[src/rtl/id_ex_stage.sv]
// ID/EX pipeline register with EX-stage forwarding muxes and load-use detection.
// Bubbles replace the captured instruction on flush or hazard; stall freezes everything.
module id_ex_stage #(
  parameter int DATA_W = 32,
  parameter int REG_W  = 5
) (
  input  logic              clk,
  input  logic              rst_n,
  input  logic              stall,
  input  logic              flush,
  input  logic [DATA_W-1:0] id_read_data_1,
  input  logic [DATA_W-1:0] id_read_data_2,
  input  logic [DATA_W-1:0] id_imm,
  input  logic [REG_W-1:0]  id_rs,
  input  logic [REG_W-1:0]  id_rt,
  input  logic [REG_W-1:0]  id_rd,
  input  logic [2:0]        id_alu_control,
  input  logic              id_alu_src,
  input  logic              id_reg_dst,
  input  logic              id_reg_write,
  input  logic              id_mem_read,
  input  logic              id_mem_write,
  input  logic              id_mem_to_reg,
  input  logic              exmem_reg_write,
  input  logic [REG_W-1:0]  exmem_rd,
  input  logic [DATA_W-1:0] exmem_result,
  input  logic              memwb_reg_write,
  input  logic [REG_W-1:0]  memwb_rd,
  input  logic [DATA_W-1:0] memwb_data,
  output logic [DATA_W-1:0] Read_data_1,
  output logic [DATA_W-1:0] Data_2,
  output logic [2:0]        ALU_control,
  output logic [DATA_W-1:0] ex_store_data,
  output logic [REG_W-1:0]  ex_dest_reg,
  output logic              ex_reg_write,
  output logic              ex_mem_read,
  output logic              ex_mem_write,
  output logic              ex_mem_to_reg,
  output logic              ex_valid,
  output logic              load_use_hazard
);

  typedef struct packed {
    logic [DATA_W-1:0] data_1;
    logic [DATA_W-1:0] data_2;
    logic [DATA_W-1:0] imm;
    logic [REG_W-1:0]  rs;
    logic [REG_W-1:0]  rt;
    logic [REG_W-1:0]  dest;
    logic [2:0]        alu_control;
    logic              alu_src;
    logic              reg_write;
    logic              mem_read;
    logic              mem_write;
    logic              mem_to_reg;
    logic              valid;
  } idex_t;

  idex_t q, cap, nxt;

  always_comb begin
    cap             = '0;
    cap.data_1      = id_read_data_1;
    cap.data_2      = id_read_data_2;
    cap.imm         = id_imm;
    cap.rs          = id_rs;
    cap.rt          = id_rt;
    cap.dest        = id_reg_dst ? id_rd : id_rt;
    cap.alu_control = id_alu_control;
    cap.alu_src     = id_alu_src;
    cap.reg_write   = id_reg_write;
    cap.mem_read    = id_mem_read;
    cap.mem_write   = id_mem_write;
    cap.mem_to_reg  = id_mem_to_reg;
    cap.valid       = 1'b1;
  end

  assign load_use_hazard = q.valid & q.mem_read & (q.rt != '0) &
                           ((q.rt == id_rs) | (q.rt == id_rt));

  // A bubble is an all-zero record, so flush and hazard together still give one bubble.
  assign nxt = (flush | load_use_hazard) ? idex_t'('0) : cap;

  always_ff @(posedge clk or negedge rst_n) begin
    if (!rst_n)      q <= '0;
    else if (!stall) q <= nxt;
  end

  // EX/MEM is the younger producer, so it is checked first; r0 never forwards.
  function automatic logic [DATA_W-1:0] fwd(input logic [REG_W-1:0]  src,
                                            input logic [DATA_W-1:0] reg_val,
                                            input logic              em_we,
                                            input logic [REG_W-1:0]  em_rd,
                                            input logic [DATA_W-1:0] em_val,
                                            input logic              mw_we,
                                            input logic [REG_W-1:0]  mw_rd,
                                            input logic [DATA_W-1:0] mw_val);
    if (em_we && em_rd != '0 && em_rd == src)      return em_val;
    else if (mw_we && mw_rd != '0 && mw_rd == src) return mw_val;
    else                                           return reg_val;
  endfunction

  logic [DATA_W-1:0] fwd_rt;

  assign Read_data_1   = fwd(q.rs, q.data_1, exmem_reg_write, exmem_rd, exmem_result,
                             memwb_reg_write, memwb_rd, memwb_data);
  assign fwd_rt        = fwd(q.rt, q.data_2, exmem_reg_write, exmem_rd, exmem_result,
                             memwb_reg_write, memwb_rd, memwb_data);
  assign ex_store_data = fwd_rt;
  assign Data_2        = q.alu_src ? q.imm : fwd_rt;
  assign ALU_control   = q.alu_control;
  assign ex_dest_reg   = q.dest;
  assign ex_reg_write  = q.reg_write;
  assign ex_mem_read   = q.mem_read;
  assign ex_mem_write  = q.mem_write;
  assign ex_mem_to_reg = q.mem_to_reg;
  assign ex_valid      = q.valid;

endmodule

[config.mk]
export PLATFORM = asap7
export DESIGN_NAME = id_ex_stage
export DESIGN_NICKNAME = d
export VERILOG_FILES = /design/src/rtl/id_ex_stage.sv
export SDC_FILE = /design/constraint.sdc
export NUM_CORES = 1
export LEC_CHECK = 0
export CAP_MARGIN = 30
export CORE_MARGIN = 1.2
export CORE_UTILIZATION = 55
export CORNER = TC
export CTS_BUF_LIST = BUFx2_ASAP7_75t_R
export CTS_CLUSTER_SIZE = 24
export DETAILED_ROUTE_END_ITERATION = 7
export DONT_BUFFER_PORTS = 1
export PLACE_DENSITY = 0.73
export SLEW_MARGIN = 15
export SYNTH_ARGS = -nofsm -noshare
export SYNTH_HDL_FRONTEND = slang
export SYNTH_SLANG_ARGS = --single-unit
[constraint.sdc]
# times in ps, capacitances in fF
create_clock -name clk -period 680 [get_ports clk]
set_input_delay 136 -clock clk [delete_from_list [all_inputs] [get_ports clk]]
set_output_delay 136 -clock clk [all_outputs]
set_load 0.5 [all_outputs]
**Word level (Yosys, flattened, before mapping)**

Cells that the tools add are included.

- Input port bits: 200
- Output and inout port bits: 110
- Bits in registers: 120

- Muxes and demuxes: 7
- Equal/unequal tests: 6
- Bitwise logic cells: 5
- Reduce and logical (&&, ||, !) cells: 9

Operators by type and width:

| cell | number |
|---|---|
| 2-to-1 mux 32 bit | 5 |
| 2-to-1 mux 120 bit | 1 |
| equality test 5 bit | 6 |
| nonzero test 5 bit | 3 |
| logical AND 1 bit | 6 |
| 2-to-1 mux 5 bit | 1 |
| bitwise AND 1 bit | 3 |
| bitwise OR 1 bit | 2 |

**Depth between registers and ports, before layout**

Gate-level depths: netlist (run 1).

- Depth in word-level cells: 6
- Mapped depth: 7
- Depth with buffers taken out: 5

**Worst setup path after synthesis (run 1)**

Ideal clock, no wire load.

- Path kind: input to output
- Start: in memwb_rd[4]
- End: out Data_2[23]
- Stages on the path: 7
- Required time: 544.0 ps
- Data arrival time: 323.0 ps
- Slack: 221.0 ps
- Path through: OR4x1 -> OA21x2 -> BUFx6f -> BUFx3 -> AO21x1 -> OA211x2 -> OAI22x1

- Word-level cells in the longest chain between the ends: 6
- Elaborated cells between the ends (all ways): 7
- Those cells by class: eq/ne (1); mux (3); reduce/logical (3)

Ends and longest elaborated chain:

| item | line | text |
|---|---|---|
| from (decl) | 28 | `input logic [REG_W-1:0] memwb_rd,` |
| nonzero test 5 bit | 99 | `else if (mw_we && mw_rd != '0 && mw_rd == src) return mw_val;` |
| logical AND 1 bit | 99 |  |
| logical AND 1 bit * | 99 |  |
| 2-to-1 mux 32 bit * | 99 |  |
| 2-to-1 mux 32 bit * | 98 | `if (em_we && em_rd != '0 && em_rd == src) return em_val;` |
| 2-to-1 mux 32 bit * | 110 | `assign Data_2 = q.alu_src ? q.imm : fwd_rt;` |
| to (decl) | 31 | `output logic [DATA_W-1:0] Data_2,` |

Every way passes the cells marked *; elsewhere a longest branch is shown, timed or not.

**Final worst setup path (run 1)**

- Start: reg q[15] in the netlist's numbering
- End: out Data_2[27]

- Word-level cells in the longest chain between the ends: 5
- Elaborated cells between the ends (all ways): 7
- Those cells by class: eq/ne (2); mux (3); reduce/logical (2)

Ends and longest elaborated chain:

| item | line | text |
|---|---|---|
| from (decl) | 59 | `idex_t q, cap, nxt;` |
| from (signal assigned) | 86 | `else if (!stall) q <= nxt;` |
| equality test 5 bit | 99 |  |
| logical AND 1 bit | 99 |  |
| 2-to-1 mux 32 bit | 99 |  |
| 2-to-1 mux 32 bit * | 98 |  |
| 2-to-1 mux 32 bit * | 110 |  |

Marks and branches as above.

==> results.cfg, run 1 <==
[clock_network]
cts_tree = built
numClockSinks = 120
cts_setup_buffers = 0
htreeDepth = 4
cts-root-buf = BUFx2
cts_hold_buf = 0
clock_latency_ps = 83
path_clk_slew_ps = 39
clock_path_buffers = 2
numCtsBuffers = 17
cts_resized = 0

[synthesis]
synth.most_common_cell = INVx1
synthCells = 834
syn_area_um2 = 113.0
ys_async_sr_fraction = 1.000
avgSynthCellArea_um2 = 0.1355
synth_warnings = 1
yosys.area.top_type = DFFASRHQNx1
synth_top_area_share = 0.4026
synth_cell_types = 32
yosys_register_bits = 120
ys.flop_type = DFFASRHQNx1
synthTopCellsByCount = INVx1 (186), DFFASRHQNx1 (120), AO32x1 (119)
ys_seq_area_frac = 0.4026
netlist_top_cells_area = DFFASRHQNx1 (40%), AO32x1 (12%), AO21x1 (7.8%)

[die]
die_w_um = 16.73
core_area_um2 = 200.2
start_util = 0.5645
io-pin-count = 310
die_height_um = 16.73
rows = 52
die_area_um2 = 280.0

[place]
gp_congestion = 0.5913
portBuffers = 0
place_inst = 972
place_area_um2 = 113.1
dp_hpwl_um = 2089

[worst_setup_path]
cp-start-kind = flip-flop
worstPathCellList = XOR2x2 -> AND5x2 -> NAND2x2 -> OA211x2 -> OAI22x1
crit_fanout = 33
crit_path_end_kind = output port
crit_required_ps = 544
crit_type = flip-flop to output port
arrival_ps = 494
timing.rr.end = q[69]
reg2reg_slack_ps = 241
crit-reg2reg-launch = q[15]
slowest_stage = AND5x2
rr_worst_depth = 5
slowest_delay_ps = 92

[route]
vias_per_cell = 8.651
dr.pass1.iters = 6
dr.first_iter.drc_count = 273
num_vias = 8712
totalWireLength_um = 2987
wl_per_cell_um = 2.966
ant_nets = 0
drc = 0

[finish]
final_nets = 1091
finalNonFillerCells = 1007
fin_area_um2 = 116.0
area_growth_pct = 2.685
largest_register_ff_count = 107
drive_gt1_frac = 0.1595
n_antenna_cell = 0

[timing]
max_freq_ghz = 1.587
hold_viol = 0
fin_crit_sh = 0.9267
relSlewSlack = -0.07238
fin_skew_ps = 9.062
worstMarginPinSlew_ps = 343.2
setup_violations = 0
hold_slack_ps = 22.76
rsz0062_at_grt = false
drv_slew = 32
period_needed_ps = 630.1
setup_tns_ps = 0

[run_status]
violations = slew limit
status = complete, but fails checks

[run]
maxCapViolations = 0

[power_and_ir_drop]
peakVddDrop_mv = 1.250
p_leak_nw = 66.78
p_per_area_mw_per_mm2 = 3514
power_mw = 0.4076

[grt]
grt_overflow_total = 0
grt_first_pass_wirelength_um = 4442
grt_pass1_vias = 7725
grt.total_usage = 0.1248
grt_start_max_net_pins = 122

[hold_path]
hp-class = primary input to async pin
worst max-delay path: cells and delay by family (launching register included):
| kind | cells | cell delay, ps |
|---|---|---|
| flip-flops | 1 | 91 |
| AO/OA/AOI/OAI | 2 | 83 |
| AND/OR/NAND/NOR | 2 | 168 |
| XOR/XNOR | 1 | 45 |
cell families after synthesis:
family,share of synthesized area
flip-flops,0.4026
XOR/XNOR,0.04323
AND/OR/NAND/NOR,0.02633
AO/OA/AOI/OAI,0.3776
other,0.0003871
buffers and inverters,0.1498
power by group:
group / switching, mW / internal, mW / total (mW)
Combinational: 0.0562 / 0.0549 / 0.111
Clock: 0.0842 / 0.0357 / 0.120
Sequential: 0.0123 / 0.164 / 0.177
Total: 0.153 / 0.255 / 0.408
how the worst max path moves through the flow:
stage | start | endpoint | slack (ps) | cells past startpoint
after floorplan | memwb_rd[4] | Data_2[23] | 221 | 7
after global placement | memwb_rd[4] | Read_data_1[18] | 104 | 5
after detailed placement | memwb_rd[4] | Read_data_1[14] | 104 | 5
after CTS | q[15] | Data_2[27] | 57 | 5
after global routing | q[15] | Data_2[27] | 28 | 5
final | q[15] | Data_2[27] | 50 | 5
through the flow:
step / utilization / worst slack, ps
global placement: 0.5649 / 104.2
finish: 0.5796 / 49.87
floorplan: - / 221.0
global route: 0.5796 / 28.07
detailed placement: 0.5649 / 103.8
CTS: 0.5767 / 57.10
final cells by class:
type                            count  area [µm²]
Timing Repair Buffer               10       1.225
Clock buffer                       19       1.385
Clock inverter                     12      0.9769
Multi-Input combinational cell    436       50.52
Tie cell                          120       5.249
Sequential cell                   120       45.49
Inverter                          186       8.136
Fill cell                        1124       84.14
Tap cell                          104       3.033
routing by layer:
layer	track usage	wire length, µm	share of wire
M2	0.2746	946	0.32
M3	0.2182	1299	0.43
M4	0.07027	517	0.17
M5	0.05964	222	0.074
M6	0	0	0
M7	0	0	0
layout by cell type, fill, tap and decap left out:
| cell | synthesis | routed |
|---|---|---|
| NAND3x1 | 1 | 1 |
| AO22x2 | 1 | 1 |
| XNOR2x2 | 6 | 6 |
| NOR2x1 | 1 | 1 |
| AND2x2 | 6 | 6 |
| AO21x1 | 101 | 101 |
| OA21x2 | 1 | 1 |
| AND5x1 | 2 | 2 |
| INVx2 | 0 | 2 |
| INVx4 | 0 | 3 |
| DFFASRHQNx1 | 120 | 120 |
| OR5x1 | 3 | 3 |
| AND5x2 | 3 | 3 |
| OR3x1 | 1 | 1 |
| AND3x1 | 1 | 1 |
| OA211x2 | 64 | 64 |
| OAI22x1 | 32 | 32 |
| XNOR2x1 | 4 | 4 |
| BUFx6f | 2 | 6 |
| INVx5 | 0 | 3 |
| OR4x1 | 1 | 1 |
| BUFx3 | 5 | 4 |
| AO32x1 | 119 | 119 |
| INVx1 | 186 | 186 |
| AOI21x1 | 64 | 64 |
| INVx3 | 0 | 4 |
| NAND2x2 | 1 | 1 |
| BUFx2 | 73 | 19 |
| NAND2x1 | 2 | 2 |
| XOR2x1 | 1 | 1 |
| AO21x2 | 1 | 1 |
| TIEHIx1 | 1 | 120 |
| XOR2x2 | 19 | 19 |
| AND2x4 | 1 | 1 |
(Power assumes the default switching activity.)
==> run 2, diff against run 1 <==
CORE_UTILIZATION = 30   (was 55)
PLACE_DENSITY = unset   (was 0.73)
==> run 2 against run 1 <==
Compared with the run above: the run now ends clean; combinational power hardly changed; core utilization is 26 points lower; first-iteration DRC count is 17% lower.
==> results.cfg, run 2 (synthesized netlist as in run 1, its figures left out) <==
[timing]
fin_skew_ps = 6.705
fin_crit_sh = 0.9022
hold_viol = 0
period_needed_ps = 613.5
relSlewSlack = 0.2064
max_freq_ghz = 1.630
worstMarginPinSlew_ps = 254.0
rsz0062_at_grt = false
setup_tns_ps = 0
drv_slew = 0
setup_violations = 0

[route]
wl_per_cell_um = 3.549
vias_per_cell = 8.567
num_vias = 8952
drc = 0
totalWireLength_um = 3709
dr.first_iter.drc_count = 226
dr.pass1.iters = 4
ant_nets = 0

[grt]
grt_overflow_total = 0
grt_first_pass_wirelength_um = 5222
grt.total_usage = 0.09074
grt_start_max_net_pins = 122
grt_pass1_vias = 7868

[die]
die_w_um = 21.81
die_height_um = 21.81
io-pin-count = 310
core_area_um2 = 370.6
rows = 71
die_area_um2 = 475.5
start_util = 0.3049

[finish]
area_growth_pct = 3.394
most-common-layout-cells = INVx1 (186), DFFASRHQNx1 (120), TIEHIx1 (120)
n_antenna_cell = 0
final_common_cell = INVx1
final_nets = 1090
finalNonFillerCells = 1045
fillers = 1762
largest_register_ff_count = 107
drive_gt1_frac = 0.1595

[power_and_ir_drop]
p_leak_nw = 66.06
peakVddDrop_mv = 0.8783
p_per_area_mw_per_mm2 = 3513
power_mw = 0.4103

[clock_network]
cts_resized = 0
clock_latency_ps = 86
numClockSinks = 120
htreeDepth = 4
cts_tree = built
cts_setup_buffers = 0
cts-root-buf = BUFx2
path_clk_slew_ps = 36
cts_hold_buf = 0
clock_path_buffers = 2
numCtsBuffers = 17

[run_status]
status = finished clean

[worst_setup_path]
arrival_ps = 477
crit_required_ps = 544
crit_path_end_kind = output port
crit_fanout = 32
cp-start-kind = flip-flop
crit_type = flip-flop to output port

[hold_path]
hp-class = primary input to async pin

[place]
portBuffers = 0
gp_congestion = 0.5826
dp_hpwl_um = 2443
place_inst = 1013

[run]
maxCapViolations = 0
run 2: cell types whose count changed in the layout (fill, tap and decap cells not counted):
cell	before	now
INVx5	3	1
INVx4	3	4
BUFx2	19	18
INVx3	4	2
BUFx3	4	6
INVx2	2	7
BUFx6f	6	3
run 2: metal layers:
layer	global-route usage	vias to the layer above	routed length [µm]
M7	0	-	0
M6	0	0	2
M5	0.04979	2	307
M4	0.04760	248	496
M3	0.1621	813	1636
M2	0.1913	4921	1266
M1	-	2968	-
run 2: area by class of cell:
class	count	area [µm²]	area share
tie cells	120	5.249	0.04493
clock inverters	14	1.006	0.008612
clock buffers	18	1.312	0.01123
inverters	186	8.136	0.06965
well taps	142	4.141	0.03545
multi-input cells	436	50.52	0.4325
repair buffers	9	0.9623	0.008238
flip-flops and latches	120	45.49	0.3894
run 2: power by group:
group          total, mW  switching, mW  internal (mW)  leakage (nW)
Clock              0.121         0.0875         0.0339          2.28
Sequential         0.177         0.0124          0.164          19.1
Combinational      0.112         0.0578         0.0546          44.7
Total              0.410          0.158          0.253          66.1
run 2: worst paths after layout:
check,start,to,slack (ps),cells after the start
min in group clk,id_imm[29],q[53],47,1
min reg2reg,ALU_control[2],ALU_control[2],67,2
min,rst_n,q[28],20,0
max,q[18],Data_2[30],67,5
max reg2reg,q[15],q[71],305,5
max in group asynchronous,rst_n,q[114],573,0
run 2: critical path, cell delays in order (launching register included):
cell	delay (ps)
DFFASRHQNx1	95
XOR2x2	47
AND5x2	68
NAND2x2	67
OA211x2	66
OAI22x1	21
run 2: per-stage QoR:
stage	utilization	hold WS [ps]	cell area, µm²	setup slack, ps
after floorplan	-	66.53	118.2	221.0
after global placement	0.3090	69.66	114.5	116.8
after detailed placement	0.3090	69.96	114.5	115.9
after CTS	0.3152	8.910	116.8	64.81
after global routing	0.3152	4.888	116.8	38.82
final	0.3152	19.53	116.8	66.51
==> run 3, diff against run 2 <==
CORE_UTILIZATION = 52   (was 30)
PLACE_DENSITY = 0.7   (was unset)
==> run 3 against run 2 <==
Compared with the run above: register-to-register slack lost 47 ps; die area shrank 38%; combinational power is essentially flat; cell area shrank 1.1%; maximum frequency shrank 3.5%; worst hold slack gained 6.5 ps; power shrank 2.9%; first-iteration DRC count grew 15%; non-clock buffer count shrank 1; sequential share of layout area grew 0.45 points; worst setup slack lost 22 ps; critical endpoint is now Data_2[0].
==> results.cfg, run 3 (synthesized netlist as in run 1, its figures left out) <==
[power_and_ir_drop]
p_leak_nw = 65.33
power_mw = 0.3986
p_per_area_mw_per_mm2 = 3452
peakVddDrop_mv = 1.241

[finish]
drive_gt1_frac = 0.1576
final_common_cell = INVx1
fillers = 1123
most-common-layout-cells = INVx1 (186), DFFASRHQNx1 (120), TIEHIx1 (120)
area_growth_pct = 2.207
final_util = 0.5392
finalNonFillerCells = 1009
n_antenna_cell = 0
fin_area_um2 = 115.5
largest_register_ff_count = 107
final_nets = 1089

[timing]
relSlewSlack = 0.2179
setup_violations = 0
fin_skew_ps = 8.997
hold_slack_ps = 26.03
timing.final.ws_setup_ps = 44.43
drv_slew = 0
worstMarginPinSlew_ps = 250.3
period_needed_ps = 635.6
rsz0062_at_grt = false
fin_crit_sh = 0.9347
hold_viol = 0
setup_tns_ps = 0
max_freq_ghz = 1.573

[clock_network]
cts-root-buf = BUFx2
cts_setup_buffers = 0
htreeDepth = 4
clock_path_buffers = 2
cts_hold_buf = 0
numCtsBuffers = 17
clock_latency_ps = 83
cts_tree = built
path_clk_slew_ps = 35
cts_resized = 0
numClockSinks = 120

[route]
vias_per_cell = 8.527
ant_nets = 0
drc = 0
dr.first_iter.drc_count = 260
num_vias = 8604
dr.pass1.iters = 4
totalWireLength_um = 2993
wl_per_cell_um = 2.966

[die]
rows = 54
die_height_um = 17.14
die_w_um = 17.14
die_area_um2 = 293.8
core_area_um2 = 214.2
io-pin-count = 310
start_util = 0.5276

[place]
place_inst = 978
gp_congestion = 0.5874
portBuffers = 0
pre_cts_slack_ps = 78.37
place_area_um2 = 113.3
dp_hpwl_um = 2086

[worst_setup_path]
arrival_ps = 500
crit_path_end_kind = output port
crit-reg2reg-launch = q[15]
crit_type = flip-flop to output port
crit_fanout = 33
cp-start-kind = flip-flop
reg2reg_slack_ps = 259
rr_worst_depth = 5
timing.rr.end = q[70]
crit_required_ps = 544

[grt]
grt.total_usage = 0.1185
grt_start_max_net_pins = 122
grt_pass1_vias = 7679
grt_overflow_total = 0
grt_first_pass_wirelength_um = 4464

[run]
maxCapViolations = 0

[run_status]
status = finished clean

[hold_path]
hp-class = primary input to async pin
==> run 3: cell type report <==
cell class                      instances  area, µm²  area share
Clock inverter                         11     0.7144    0.006187
Sequential cell                       120      45.49      0.3939
Timing Repair Buffer                    8     0.7582    0.006566
Clock buffer                           20      1.458     0.01263
Tie cell                              120      5.249     0.04545
Multi-Input combinational cell        436      50.52      0.4375
Tap cell                              108      3.149     0.02727
Inverter                              186      8.136     0.07045
==> run 3: report_power, final <==
group / switching (mW) / internal, mW
Combinational: 0.0554 / 0.0542
Clock: 0.0782 / 0.0340
Sequential: 0.0124 / 0.164
==> run 3: worst max-delay path: stages, from the launching register on <==
cell and delay, ps:
DFFASRHQNx1 94, XOR2x2 47, AND5x2 82, NAND2x2 85, OA211x2 64, OAI22x1 17
==> run 3: routing by layer <==
layer,up-vias,wire [µm],global-route usage
M2,4640,983,0.2603
M7,-,0,0
M3,808,1279,0.2015
M1,2963,-,-
M4,193,492,0.07088
M5,0,238,0.05949
M6,0,0,0
==> run 3: worst max path at each step <==
stage	from	end	slack, ps	depth (start not counted)
2_1_floorplan	memwb_rd[4]	Data_2[23]	221	7
3_3_place_gp	memwb_rd[4]	Data_2[28]	79	6
3_5_place_dp	memwb_rd[4]	Data_2[28]	78	6
4_1_cts	q[18]	Data_2[28]	48	5
5_1_grt	q[18]	Data_2[0]	21	5
6_report	q[18]	Data_2[0]	44	5
